==> src/rtl/wb_write_queue_pkg.sv <==
// ============================================================================
// Module      : wb_write_queue_pkg
// Description : Shared widths, the PC register number and the queue entry type.
// Revision    : 1.0
// ============================================================================
`default_nettype none

package wb_write_queue_pkg;

  localparam int REG_W  = 4;
  localparam int DATA_W = 32;
  localparam logic [REG_W-1:0] PC_REG = 4'hF;

  typedef struct packed {
    logic [REG_W-1:0]  dest;
    logic [DATA_W-1:0] value;
  } wb_entry;

endpackage

`default_nettype wire

==> src/rtl/wb_fwd_match.sv <==
// ============================================================================
// Module      : wb_fwd_match
// Description : Youngest-match search of one source register over queued entries.
// Revision    : 1.0
// ============================================================================
`default_nettype none

module wb_fwd_match
  import wb_write_queue_pkg::*;
#(
  parameter int DEPTH = 4,
  parameter int AW    = 2
) (
  input  wb_entry           entries [0:DEPTH-1],
  input  logic [AW-1:0]     head,
  input  logic [AW:0]       count,
  input  logic [REG_W-1:0]  src,
  output logic              hit,
  output logic [DATA_W-1:0] value
);

  // Walk oldest to youngest so the last match seen is the youngest one.
  always_comb begin
    hit   = 1'b0;
    value = '0;
    for (int i = 0; i < DEPTH; i++) begin
      if (((AW+1)'(i) < count) && (src != PC_REG) &&
          (entries[head + AW'(i)].dest == src)) begin
        hit   = 1'b1;
        value = entries[head + AW'(i)].value;
      end
    end
  end

endmodule

`default_nettype wire

==> src/rtl/wb_write_queue.sv <==
// ============================================================================
// Module      : wb_write_queue
// Description : In-order write-back queue feeding the register file write port,
//               with per-source forwarding of queued results.
// Revision    : 1.0
// ============================================================================
`default_nettype none

module wb_write_queue
  import wb_write_queue_pkg::*;
#(
  parameter int DEPTH = 4,
  parameter int AW    = 2
) (
  input  logic              clk,
  input  logic              rst,
  input  logic              ld_push,
  input  logic [3:0]        ld_dest,
  input  logic [31:0]       ld_value,
  input  logic              alu_push,
  input  logic [3:0]        alu_dest,
  input  logic [31:0]       alu_value,
  input  logic [3:0]        src1,
  input  logic [3:0]        src2,
  output logic              fwd1_hit,
  output logic              fwd2_hit,
  output logic [31:0]       fwd1_value,
  output logic [31:0]       fwd2_value,
  output logic              writeBackEn,
  output logic [3:0]        WB_Dest,
  output logic [31:0]       WB_Value,
  output logic              full,
  output logic              overflow,
  output logic [AW:0]       count
);

  wb_entry       r_mem [0:DEPTH-1];
  logic [AW-1:0] r_head;
  logic [AW-1:0] r_tail;
  logic [AW:0]   r_count;
  logic          r_overflow;

  logic          w_pop;
  logic [AW+1:0] w_free;
  logic          w_ld_ok;
  logic          w_alu_ok;
  logic          w_ld_acc;
  logic          w_alu_acc;
  logic          w_drop;
  wb_entry       w_head_entry;

  assign w_pop    = (r_count != '0);
  // The slot retiring this cycle can be refilled in the same cycle.
  assign w_free   = (AW+2)'(DEPTH) - (AW+2)'(r_count) + (AW+2)'(w_pop);
  assign w_ld_ok  = ld_push  && (ld_dest  != PC_REG);
  assign w_alu_ok = alu_push && (alu_dest != PC_REG);

  assign w_ld_acc  = w_ld_ok  && (w_free != '0);
  assign w_alu_acc = w_alu_ok && (w_free > (AW+2)'(w_ld_acc));
  assign w_drop    = (w_ld_ok && !w_ld_acc) || (w_alu_ok && !w_alu_acc);

  always_ff @(posedge clk) begin
    if (rst) begin
      r_head     <= '0;
      r_tail     <= '0;
      r_count    <= '0;
      r_overflow <= 1'b0;
    end else begin
      r_head     <= r_head + AW'(w_pop);
      r_tail     <= r_tail + AW'(w_ld_acc) + AW'(w_alu_acc);
      r_count    <= r_count + (AW+1)'(w_ld_acc) + (AW+1)'(w_alu_acc) - (AW+1)'(w_pop);
      r_overflow <= r_overflow | w_drop;
    end
  end

  // Storage is left uncleared by reset; validity comes from head/count only.
  always_ff @(posedge clk) begin
    if (!rst) begin
      if (w_ld_acc)
        r_mem[r_tail] <= '{dest: ld_dest, value: ld_value};
      if (w_alu_acc)
        r_mem[r_tail + AW'(w_ld_acc)] <= '{dest: alu_dest, value: alu_value};
    end
  end

  assign w_head_entry = r_mem[r_head];
  assign writeBackEn  = w_pop;
  assign WB_Dest      = w_pop ? w_head_entry.dest  : '0;
  assign WB_Value     = w_pop ? w_head_entry.value : '0;
  assign full         = (((AW+1)'(DEPTH) - r_count) < (AW+1)'(2));
  assign overflow     = r_overflow;
  assign count        = r_count;

  wb_fwd_match #(.DEPTH(DEPTH), .AW(AW)) u_fwd1 (
    .entries (r_mem),
    .head    (r_head),
    .count   (r_count),
    .src     (src1),
    .hit     (fwd1_hit),
    .value   (fwd1_value)
  );

  wb_fwd_match #(.DEPTH(DEPTH), .AW(AW)) u_fwd2 (
    .entries (r_mem),
    .head    (r_head),
    .count   (r_count),
    .src     (src2),
    .hit     (fwd2_hit),
    .value   (fwd2_value)
  );

endmodule

`default_nettype wire

==> config.mk <==
export PLATFORM = asap7
export DESIGN_NAME = wb_write_queue
export DESIGN_NICKNAME = d
export VERILOG_FILES = /design/src/rtl/wb_write_queue_pkg.sv /design/src/rtl/wb_fwd_match.sv /design/src/rtl/wb_write_queue.sv
export SDC_FILE = /design/constraint.sdc
export NUM_CORES = 1
export LEC_CHECK = 0
export ABC_AREA = 0
export BUFFER_PORTS_ARGS = -buffer_cell BUFx2_ASAP7_75t_R
export CAP_MARGIN = 20
export CORE_MARGIN = 1.2
export CORE_UTILIZATION = 60
export CORNER = WC
export CTS_CLUSTER_DIAMETER = 30
export DETAILED_ROUTE_END_ITERATION = 7
export GPL_TIMING_DRIVEN = 0
export PLACE_DENSITY_LB_ADDON = 0.05
export SKIP_LAST_GASP = 1
export SLEW_MARGIN = 20
export SYNTH_ARGS = -nofsm -noshare
export SYNTH_HDL_FRONTEND = slang
export SYNTH_SLANG_ARGS = --single-unit
export TNS_END_PERCENT = 10
==> constraint.sdc <==
# times in ps, capacitances in fF
create_clock -name clk -period 700 [get_ports clk]
set_clock_uncertainty 5 [all_clocks]
set_input_delay 105 -clock clk [delete_from_list [all_inputs] [get_ports clk]]
set_output_delay 105 -clock clk [all_outputs]
set_load 2 [all_outputs]
# == Word-level counts from Yosys, hierarchy flattened ==
# Index checks and enable logic that the tools add are counted.
# word_totals
ff_bits,152
inputBits,84
output_inout_bits,108
wordCells,125
# classes
n_addsub,12
n_lt_le_gt_ge,14
n_eq_ne,12
mux,39
bitwise_logic,7
reduce_logical,29
# ops
cell,count
144-bit two-way mux,3
36-bit two-way mux,10
36-bit binary-select mux with 2-bit select,4
144-bit bitwise mux,2
32-bit two-way mux,9
36-bit demux with 2-bit select,2
4-bit == test,8
1-bit logical AND,24
3-bit >= comparator (second input constant),6
2-bit NOT with 3-bit output,6
4-bit inequality test (second input constant),4
1-bit two-way mux,8
2-bit by 1-bit adder with 2-bit output,3
3-bit by 1-bit adder with 3-bit output,2
1-bit by 3-bit less-than comparator with 1-bit output (first input constant),2
2-bit by 3-bit less-than comparator with 1-bit output (first input constant),2
3-bit by 1-bit less-than comparator with 1-bit output (second input constant),2
2-bit adder (second input constant),2
4-bit by 1-bit adder with 4-bit output,1
4-bit by 1-bit > comparator with 1-bit output,1
4-bit two-way mux,1
4-bit nonzero test,1
3-bit by 3-bit subtractor with 4-bit output (first input constant),1
3-bit by 2-bit less-than comparator with 1-bit output (second input constant),1
other kinds (7),8

# == Longest topological paths before layout ==
# Gate-level depths: netlist of run 1.
# depth
word_depth,12
ltp_mapped,13
depth_no_buf,9

# == Modules after synthesis ==
# A second synthesis of run 1 with hierarchy kept.
# hier_totals
hier_cells,2825
hier_area_um2,312.537
# modules_own_cells
module,instances,cells_per_inst,area_each_um2,seq_area_each_um2
wb_fwd_match,2,968,98.502,0.000
wb_write_queue,1,889,115.532,44.323

# == Worst setup path after synthesis of run 1 ==
# Ideal clock, no wire load.
# synth_path
path_type,flip-flop to output port
start,reg r_head[1]
end,out fwd1_value[10]
t_arrival_ps,555.0
required_ps,590.0
setup_slack_ps,35.0
path_stages_with_launch,12
n_path_buf,3
path_cell_list,DFFHQNx1 > BUFx3 > NAND2x1 > OA211x2 > AOI21x1 > XNOR2x2 > OR4x1 > AO21x1 > BUFx6f > BUFx12f > AOI211x1 > OA22x2
# synth_via
elab_chain_cells,10
word_cells_on_any_way,31
cone_classes,3 x add/sub; 4 x eq/ne; 16 x mux; 4 x bitwise; 4 x reduce/logical
# synth_rtl
item,line,text
start: declaration,wb_write_queue.sv:38,logic [AW-1:0] r_head;
start signal: assignment,wb_write_queue.sv:69,r_head <= r_head + AW'(w_pop);
2-bit by 1-bit adder with 2-bit output or 2-bit NOT with 3-bit output (tied branches),"wb_fwd_match.sv:28, wb_fwd_match.sv:30",
2-bit NOT with 3-bit output (implied by the code) or 36-bit binary-select mux with 2-bit select (tied branches),"wb_fwd_match.sv:28, wb_fwd_match.sv:30",
36-bit binary-select mux with 2-bit select or 36-bit two-way mux (tied branches),"wb_fwd_match.sv:28, wb_fwd_match.sv:30",
36-bit two-way mux (implied by the code),wb_fwd_match.sv:28,(entries[head + AW'(i)].dest == src)) begin
36-bit two-way mux (implied by the code) or 4-bit == test (tied branches),wb_fwd_match.sv:28,
4-bit == test or 1-bit logical AND (tied branches),"wb_fwd_match.sv:28, wb_fwd_match.sv:27",
1-bit logical AND or 32-bit two-way mux (tied branches),wb_fwd_match.sv:27,if (((AW+1)'(i) < count) && (src != PC_REG) &&
32-bit two-way mux (2 in series),wb_fwd_match.sv:27,
32-bit two-way mux (*),wb_fwd_match.sv:27,
end: declaration,wb_write_queue.sv:27,"output logic [31:0] fwd1_value,"
# Every way passes the cells marked *; elsewhere a longest branch is shown, timed or not. The select of a mux whose other input is x is not followed.

# == Final worst setup path of run 1 ==
# layout_path
start,reg r_head[0]
end,out fwd1_value[29]
# The elaborated chain is that of the path after synthesis.

==> results of run 1 <==
registers in the layout, indices dropped and copies added, names as in the netlist:
name and flops:
r_mem 144, count 3, r_head 2, r_tail 2, overflow 1
routing by layer:
metal | GRT usage (%) | share of wire (%)
M2 | 42.8 | 40
M3 | 27.8 | 42
M4 | 4.65 | 16
M5 | 2.76 | 2.2
M6 | 0 | 0.016
M7 | 0 | 0
Yosys cell counts (36+ instances only):
cell | number | share of area [%]
DFFHQNx1 | 152 | 21
OA21x2 | 145 | 7.0
INVx1 | 97 | 2.0
AND4x1 | 36 | 1.7
AOI22x1 | 145 | 10
NAND2x1 | 200 | 8.3
AO21x1 | 144 | 6.0
OA22x2 | 57 | 3.9
AND2x2 | 170 | 7.1
OAI22x1 | 147 | 10
NOR2x1 | 45 | 1.9
BUFx2 | 138 | 4.8
AOI21x1 | 72 | 4.0
tightest hold or removal path, cell delays in order:
cell,delay (ps)
BUFx2,26
OR4x1,25
INVx1,10
path summary, 6_finish.rpt:
kind / endpoint / slack [ps] / cells after the start
setup / recovery: fwd1_value[29] / -141 / 12
hold reg to reg: r_mem[65] / 73 / 1
setup reg to reg: count[2] / 21 / 9
hold / removal: r_tail[1] / 14 / 3
report_power, final:
part	total [mW]	leakage [nW]	switching, mW	internal (mW)
registers	0.527	462	0.131	0.396
logic	1.63	2480	0.836	0.788
clock network	0.221	129	0.0797	0.141
total	2.37	3080	1.05	1.33
area by class of cell:
cell class                 count  area [um2]  share of cell area, %
buffer                       182        16.6                   6.88
multi-input combinational   1316         148                   61.4
tap                          136        3.97                   1.65
sequential                   152        44.3                   18.4
timing repair buffer         219        17.5                   7.25
clock buffer                  27        5.86                   2.43
clock inverter                 5       0.437                  0.181
inverter                      99        4.39                   1.82
logic make-up after synthesis:
kind of cell / synth area share [%]
buf+inv: 9.16
simple gates: 21.4
compound gates: 46.2
fa+ha+maj: 0.318
xor+xnor: 1.90
flops: 21.0
repair_timing:
| action | 4_1_cts | 5_1_grt |
|---|---|---|
| gates cloned | 6 | 3 |
| pin swaps | 23 | 12 |
| endpoints found under the setup margin | 98 | 100 |
| gates resized for setup | 87 | 36 |
| setup buffers | 18 | 8 |
cell usage in the layout (no fill, tap or decap), drive strengths merged, types with 29 or more instances in the layout:
cell	instances
INV	104
BUF	428
AO21	144
OA22	57
NAND2	200
OA21	145
OAI22	147
AOI21	72
DFFHQN	152
NOR2	45
AND2	170
AOI211	30
AOI22	145
AND4	36
OA211	29
==> flow_summary.rst, run 1 <==
.. list-table::
   :header-rows: 1

   * - Metric
     - Value
   * - Total clock sinks
     - 152
   * - Data arrival time at the worst-slack endpoint
     - 731 ps
   * - Worst Hold Launch
     - rst
   * - Insertion delay of the later-clocked pin in the worst-skew pair
     - 126 ps
   * - Kind of start point of the critical path
     - flop
   * - Sequential area share after synthesis
     - 21.0%
   * - Final-report max-slew violation count
     - 0
   * - Fillers
     - 1895
   * - Outcome
     - complete, but fails checks
   * - Post-route DRC violation count
     - 0
   * - Ports placed on the boundary
     - 192
   * - Via count of the first global-routing pass
     - 15900
   * - Total power
     - 2.37 mW
   * - Gate Count Post-Synth
     - 1749
   * - Mean routed wirelength per cell
     - 2.91 um
   * - Final Cell Area
     - 241 um2
   * - Post-route setup slack
     - -141 ps
   * - Max-cap violation count
     - 0
   * - Average cell area after synthesis
     - 0.120 um2
   * - Actual transition at the worst max-transition pin
     - 149 ps
   * - Category of the worst setup path capture point
     - output pin
   * - Std-Cell Rows
     - 68
   * - Leakage
     - 3080 nW
   * - Detailed-placement wirelength estimate
     - 5.12 mm
   * - Pin count of the biggest net entering global routing
     - 17
   * - Maximum clock insertion buffer count
     - 2
   * - Total length of routed M4 wires
     - 982 um
   * - Power density over cell area
     - 9850 nW/um2
   * - TritonCTS clock tree
     - done
   * - Clock buffer count from CTS
     - 17
   * - H-tree levels
     - 4
   * - Synth unique cells
     - 37
   * - Pre-CTS worst setup slack
     - -47.3 ps
   * - First DRT Iteration DRCs
     - 393
   * - Classification of the worst setup path
     - reg -> out
   * - Final weighted congestion in routability-driven placement
     - 0.628
   * - Global-route usage over all layers
     - 15.9%
   * - Number of antenna diodes
     - 0
   * - Remaining global-route overflow
     - 0
   * - Startpoint of the worst setup timing path
     - r_head[0]
   * - Floorplan Core Area
     - 343 um2
   * - Wire length of the first global-routing pass
     - 9.10 mm
   * - Worst stage delay on the critical path
     - 94 ps
   * - Placement-stage cell area
     - 228 um2
   * - Vertical die dimension
     - 21.1 um
   * - Rel. slew slack
     - 53.4%
   * - Antenna Nets Post-Route
     - 0
   * - Worst endpoint required time
     - 590 ps
   * - Wire length on M2
     - 2.47 mm
   * - Critical path buffer and inverter count
     - 6
   * - Non-filler instance count after layout
     - 2136
   * - Final standard cell utilization of the core
     - 70.3%
   * - Post-synthesis to final-layout area growth
     - 14.4%
   * - Synthesized net count
     - 1835
   * - Number of warnings reported in the yosys synthesis log
     - 1
   * - Port-buffer cells
     - 184
   * - # setup viols final
     - 99
   * - Die area
     - 447 um2
   * - Crit-path leading delay family
     - buffers and inverters
   * - Clock-pin slew of the registers on the worst-case setup and hold paths
     - 23 ps
   * - Total number of nets in the final design
     - 2073
   * - DP Cell Count
     - 2069
   * - Initial Utilization
     - 61.4%
   * - Per-cell via count in the routed design
     - 8.73
   * - Top_reg_cell synth
     - DFFHQNx1
   * - Via Count
     - 18600
   * - Detailed-router iteration count before antenna repair
     - 4
   * - Period Utilization, post-route
     - 120%
   * - Fraction of registers with async set/reset
     - 0%
   * - Max Fanout on Critical Path
     - 10
   * - Aggregate negative setup slack
     - -9469 ps
   * - Die width
     - 21.1 um
   * - Violated checks
     - negative setup slack
   * - Post-synthesis cell area
     - 211 um2
   * - Worst-path cell with the longest stage delay
     - DFFHQNx1
   * - Synth Register Bits
     - 152
   * - Final critical path time including I/O delays and setup
     - 841 ps
   * - Hold-fix buffers at CTS
     - 0
   * - Final wirelength
     - 6.21 mm
   * - Cell chosen for the clock root
     - BUFx4
   * - Max Clock Freq
     - 1190 MHz
   * - IR Drop Worst-Case VDD
     - 0.00271 V
   * - Startpoint of the most critical register-to-register path
     - count[0]
   * - Cells along the critical path
     - INVx2, BUFx3, BUFx3, AND2x2, AO21x1, OR3x1, OR4x1, OR2x2, BUFx2, BUFx4f, OA22x2, BUFx2
   * - Min-Delay Path Class
     - in -> reg
   * - M3 WL
     - 2.62 mm
   * - RSZ-0062 raised after global routing
     - yes
   * - Count of final hold-check violations
     - 0
   * - Worst hold slack
     - 13.7 ps
   * - Fraction of layout instances using a drive strength above 1
     - 44.4%
(Power assumes the default switching activity.)
==> inputs of run 2 (changes only) <==
Settings changed: CORE_ASPECT_RATIO set to 1.2.
==> run 2 against run 1 <==
Net effect:
- the run still ends with negative setup slack unresolved
- final area about the same
- fmax down 0.69%
- total power down 0.99%
- critical endpoint is now fwd1_value[24]
- highest routed layer unchanged
==> flow_summary.rst, run 2 (synthesized netlist as in run 1, its figures left out) <==
.. list-table::
   :header-rows: 1

   * - Metric
     - Value
   * - Std-Cell Rows
     - 75
   * - Die width
     - 19.5 um
   * - Power density over cell area
     - 9760 nW/um2
   * - Port-buffer cells
     - 184
   * - Via count of the first global-routing pass
     - 17100
   * - Final critical path time including I/O delays and setup
     - 847 ps
   * - Max Clock Freq
     - 1180 MHz
   * - Final wirelength
     - 6.76 mm
   * - IR Drop Worst-Case VDD
     - 0.00277 V
   * - Classification of the worst setup path
     - reg -> out
   * - Detailed-placement wirelength estimate
     - 5.14 mm
   * - # setup viols final
     - 97
   * - Detailed-router iteration count before antenna repair
     - 4
   * - Max Fanout on Critical Path
     - 10
   * - Total clock sinks
     - 152
   * - Worst hold slack
     - 8.60 ps
   * - Rel. slew slack
     - 59.0%
   * - Pin count of the biggest net entering global routing
     - 17
   * - Global-route usage over all layers
     - 17.5%
   * - Hold-fix buffers at CTS
     - 0
   * - Violated checks
     - negative setup slack
   * - Count of final hold-check violations
     - 0
   * - Final weighted congestion in routability-driven placement
     - 0.630
   * - Wire length of the first global-routing pass
     - 9.78 mm
   * - Leakage
     - 3050 nW
   * - Largest register by flop count
     - r_mem
   * - Insertion delay of the later-clocked pin in the worst-skew pair
     - 129 ps
   * - H-tree levels
     - 4
   * - Number of antenna diodes
     - 0
   * - Via Count
     - 18800
   * - Remaining global-route overflow
     - 0
   * - Clock buffer count from CTS
     - 17
   * - Most common cell after layout, fill and taps aside
     - BUFx2
   * - Initial Utilization
     - 61.0%
   * - Max reg flops
     - 144
   * - Fillers
     - 1935
   * - RSZ-0062 raised after global routing
     - yes
   * - Pre-CTS worst setup slack
     - -78.8 ps
   * - Period Utilization, post-route
     - 121%
   * - Vertical die dimension
     - 22.9 um
   * - Maximum clock insertion buffer count
     - 2
   * - TritonCTS clock tree
     - done
   * - Post-route DRC violation count
     - 0
   * - Non-filler instance count after layout
     - 2149
   * - Data arrival time at the worst-slack endpoint
     - 737 ps
   * - Floorplan Core Area
     - 346 um2
   * - Max-cap violation count
     - 0
   * - Outcome
     - complete, but fails checks
   * - Die area
     - 447 um2
   * - DP Cell Count
     - 2083
   * - Cell chosen for the clock root
     - BUFx4
   * - Worst endpoint required time
     - 590 ps
   * - Ports placed on the boundary
     - 192
   * - Post-route setup slack
     - -147 ps
   * - Min-Delay Path Class
     - in -> reg
   * - Final-report max-slew violation count
     - 0
   * - First DRT Iteration DRCs
     - 339
   * - Category of the worst setup path capture point
     - output pin
   * - Fraction of layout instances using a drive strength above 1
     - 44.1%
   * - Mean routed wirelength per cell
     - 3.14 um
   * - Total number of nets in the final design
     - 2072
   * - Kind of start point of the critical path
     - flop
   * - Post-synthesis to final-layout area growth
     - 14.4%
   * - Top library cells by usage in the layout, fill and taps aside
     - BUFx2 (298), NAND2x1 (200), AND2x2 (169)
   * - Actual transition at the worst max-transition pin
     - 131 ps
   * - Per-cell via count in the routed design
     - 8.75
   * - Total power
     - 2.35 mW
   * - Clock-pin slew of the registers on the worst-case setup and hold paths
     - 25 ps
   * - Antenna Nets Post-Route
     - 0
## run 2: cell count changes in the layout (fill, tap and decap cells not counted), moves of 2 or more
| cell | previous run | this run |
|---|---|---|
| AO21x1 | 140 | 144 |
| AO21x2 | 4 | 0 |
| BUFx2 | 301 | 298 |
| BUFx3 | 47 | 49 |
| BUFx4f | 16 | 18 |
| BUFx6f | 33 | 29 |
| INVx6 | 1 | 4 |
| NAND2x1 | 198 | 200 |
| NAND2x2 | 2 | 0 |
| OR3x1 | 14 | 12 |
| OR3x2 | 0 | 2 |
## run 2: report_power, final
part	switching (mW)	internal, mW
Combinational	0.840	0.785
Clock	0.0890	0.127
Sequential	0.112	0.395
Total	1.04	1.31
## run 2: through the flow
| step | setup TNS, ps | utilization (%) | cell area [um2] |
|---|---|---|---|
| 3_5_place_dp | -3127 | 66.1 | 228 |
| 4_1_cts | -9788 | 69.1 | 239 |
| 3_3_place_gp | -2973 | 66.1 | 228 |
| 5_1_grt | -11974 | 69.7 | 241 |
| 6_report | -10216 | 69.7 | 241 |
| 2_1_floorplan | 0 | - | 211 |
## run 2: layout make-up
| class | count | area, um2 | area share, % |
|---|---|---|---|
| Clock inverter | 8 | 1.04 | 0.430 |
| Multi-Input combinational cell | 1317 | 148 | 61.4 |
| Tap cell | 150 | 4.37 | 1.82 |
| Inverter | 99 | 4.37 | 1.82 |
| Clock buffer | 24 | 5.15 | 2.14 |
| Sequential cell | 152 | 44.3 | 18.4 |
| Buffer | 182 | 16.8 | 6.97 |
| Timing Repair Buffer | 217 | 16.9 | 7.03 |
## run 2: critical path, stage by stage, from the launching register on
cell and delay [ps]:
DFFHQNx1 81, BUFx6f 39, BUFx3 42, BUFx6f 38, OA211x2 49, AO21x1 35, OR3x1 47, OR4x1 70
OR2x2 61, BUFx3 55, OA22x2 50, BUFx2 35
## run 2: timing repair
| item | 4_1_cts | 5_1_grt |
|---|---|---|
| gates resized for setup | 77 | 37 |
| endpoints found under the setup margin | 97 | 99 |
| pin swaps | 13 | 19 |
| setup buffers | 16 | 8 |
| hold endpoints to repair | 0 | 0 |
| cloned | 5 | 5 |
## run 2: routing by layer
| metal | vias to the layer above | track usage, % | wire length (um) |
|---|---|---|---|
| M1 | 6776 | - | - |
| M2 | 10100 | 36.2 | 2130 |
| M3 | 1638 | 38.1 | 3410 |
| M4 | 264 | 5.47 | 905 |
| M5 | 4 | 4.97 | 302 |
| M6 | 0 | 0 | 5 |
| M7 | - | 0 | 0 |
## run 2: worst paths after layout
path | from | endpoint | slack [ps] | cells after the start
max | r_head[1] | fwd1_value[24] | -147 | 11
min | rst | r_tail[1] | 9 | 3
max reg2reg | count[1] | count[2] | 51 | 10
min reg2reg | r_mem[90] | r_mem[90] | 72 | 1
==> inputs of run 3 (changes only) <==
Settings changed: RECOVER_POWER set to 50.
==> run 3 against run 2 <==
Net effect:
- highest routed layer unchanged
- non-clock buffer count stayed put
- via count hardly changed
- the run still ends with negative setup slack unresolved
- first-iteration DRC count stayed put
==> flow_summary.rst, run 3 (synthesized netlist as in run 1, its figures left out) <==
.. list-table::
   :header-rows: 1

   * - Metric
     - Value
   * - Port-buffer cells
     - 184
   * - Max Fanout on Critical Path
     - 10
   * - Total number of nets in the final design
     - 2072
   * - Final-report max-slew violation count
     - 0
   * - Kind of start point of the critical path
     - flop
   * - Startpoint of the worst setup timing path
     - r_head[1]
   * - Actual transition at the worst max-transition pin
     - 132 ps
   * - End point of the critical path
     - fwd1_value[24]
   * - Wire length of the first global-routing pass
     - 9.78 mm
   * - DP Cell Count
     - 2083
   * - Mean routed wirelength per cell
     - 3.14 um
   * - Leakage
     - 3050 nW
   * - Max Clock Freq
     - 1180 MHz
   * - Post-synthesis to final-layout area growth
     - 14.4%
   * - Detailed-router iteration count before antenna repair
     - 4
   * - Outcome
     - complete, but fails checks
   * - Initial Utilization
     - 61.0%
   * - H-tree levels
     - 4
   * - Ports placed on the boundary
     - 192
   * - Floorplan Core Area
     - 346 um2
   * - Per-cell via count in the routed design
     - 8.75
   * - Max-cap violation count
     - 0
   * - Final Cell Area
     - 241 um2
   * - Count of final hold-check violations
     - 0
   * - Max reg flops
     - 144
   * - Category of the worst setup path capture point
     - output pin
   * - Clock-pin slew of the registers on the worst-case setup and hold paths
     - 25 ps
   * - Data arrival time at the worst-slack endpoint
     - 737 ps
   * - Fraction of layout instances using a drive strength above 1
     - 44.1%
   * - Period Utilization, post-route
     - 121%
   * - Antenna Nets Post-Route
     - 0
   * - Post-route setup slack
     - -147 ps
   * - Pin count of the biggest net entering global routing
     - 17
   * - Number of antenna diodes
     - 0
   * - Insertion delay of the later-clocked pin in the worst-skew pair
     - 129 ps
   * - Largest register by flop count
     - r_mem
   * - Power density over cell area
     - 9760 nW/um2
   * - Violated checks
     - negative setup slack
   * - Top library cells by usage in the layout, fill and taps aside
     - BUFx2 (299), NAND2x1 (200), AND2x2 (169)
   * - Classification of the worst setup path
     - reg -> out
   * - Final wirelength
     - 6.76 mm
   * - # setup viols final
     - 97
   * - Rel. slew slack
     - 58.9%
   * - Total clock sinks
     - 152
   * - Hold-fix buffers at CTS
     - 0
   * - RSZ-0062 raised after global routing
     - yes
   * - Min-Delay Path Class
     - in -> reg
   * - Via count of the first global-routing pass
     - 17100
   * - Die width
     - 19.5 um
   * - Final critical path time including I/O delays and setup
     - 847 ps
   * - Die area
     - 447 um2
   * - Placement-stage cell area
     - 228 um2
   * - Maximum clock insertion buffer count
     - 2
   * - Cell chosen for the clock root
     - BUFx4
   * - Worst endpoint required time
     - 590 ps
   * - Clock buffer count from CTS
     - 17
   * - TritonCTS clock tree
     - done
   * - Vertical die dimension
     - 22.9 um
   * - Most common cell after layout, fill and taps aside
     - BUFx2
   * - Reg-to-reg endpoint
     - count[2]
   * - Final weighted congestion in routability-driven placement
     - 0.630
   * - Detailed-placement wirelength estimate
     - 5.14 mm
   * - Total power
     - 2.35 mW
   * - Non-filler instance count after layout
     - 2149
   * - Via Count
     - 18800
   * - First DRT Iteration DRCs
     - 339
   * - Remaining global-route overflow
     - 0
   * - Post-route DRC violation count
     - 0
   * - Startpoint of the most critical register-to-register path
     - count[1]
   * - Register-to-register setup slack
     - 51 ps
   * - Global-route usage over all layers
     - 17.5%
   * - Reg2reg path depth
     - 10
   * - Fillers
     - 1935
   * - IR Drop Worst-Case VDD
     - 0.00277 V
   * - Std-Cell Rows
     - 75
run 3: cell count changes in the layout (fill, tap and decap cells not counted):
cell and delta:
BUFx2 +1, BUFx3 -1
run 3: worst min path at each step:
stage          startpoint          to  slack, ps  cells past startpoint
6_report              rst   r_tail[1]          9                      3
5_1_grt               rst   r_tail[1]          5                      3
4_1_cts               rst   r_tail[1]          7                      3
3_5_place_dp    r_mem[93]   r_mem[93]         72                      1
3_3_place_gp    r_mem[26]   r_mem[26]         71                      1
2_1_floorplan  r_mem[109]  r_mem[109]         70                      1
run 3: through the flow:
stage	setup slack (ps)	hold slack, ps	TNS [ps]	utilization [%]
CTS	-135	7.28	-9788	69.1
global placement	-77.6	71.1	-2973	66.1
finish	-147	8.60	-10217	69.7
global route	-160	5.26	-11974	69.7
detailed placement	-78.8	72.1	-3127	66.1
floorplan	35.0	69.6	0	-
run 3: area by class of cell:
type / count / area [um2] / share of cell area, %
clock buffers: 24 / 5.15 / 2.14
inverters: 99 / 4.37 / 1.82
repair buffers: 217 / 16.9 / 7.03
multi-input cells: 1317 / 148 / 61.4
well taps: 150 / 4.37 / 1.82
flip-flops and latches: 152 / 44.3 / 18.4
clock inverters: 8 / 1.04 / 0.430
plain buffers: 182 / 16.8 / 6.96
run 3: what timing repair did:
action                     CTS  global route
setup endpoints to repair   97            99
resized for setup           77            37
pin swaps                   13            19
setup buffers               16             8
gates cloned                 5             5
run 3: power by group:
part	total (mW)	switching, mW	internal [mW]
clock	0.216	0.0890	0.127
sequential	0.508	0.112	0.395
combinational	1.63	0.840	0.784
run 3: routing by layer:
metal	routed length, um	GRT usage, %	vias up
M4	904	5.47	266
M2	2130	36.2	10100
M3	3410	38.1	1646
M5	303	4.97	4
M1	-	-	6776
M6	5	0	0
M7	0	0	-
run 3: worst max-delay path, stage by stage, from the launching register on:
cell and delay (ps):
DFFHQNx1 81, BUFx6f 39, BUFx3 42, BUFx6f 38, OA211x2 49, AO21x1 35
OR3x1 47, OR4x1 70, OR2x2 61, BUFx3 55, OA22x2 50, BUFx2 35
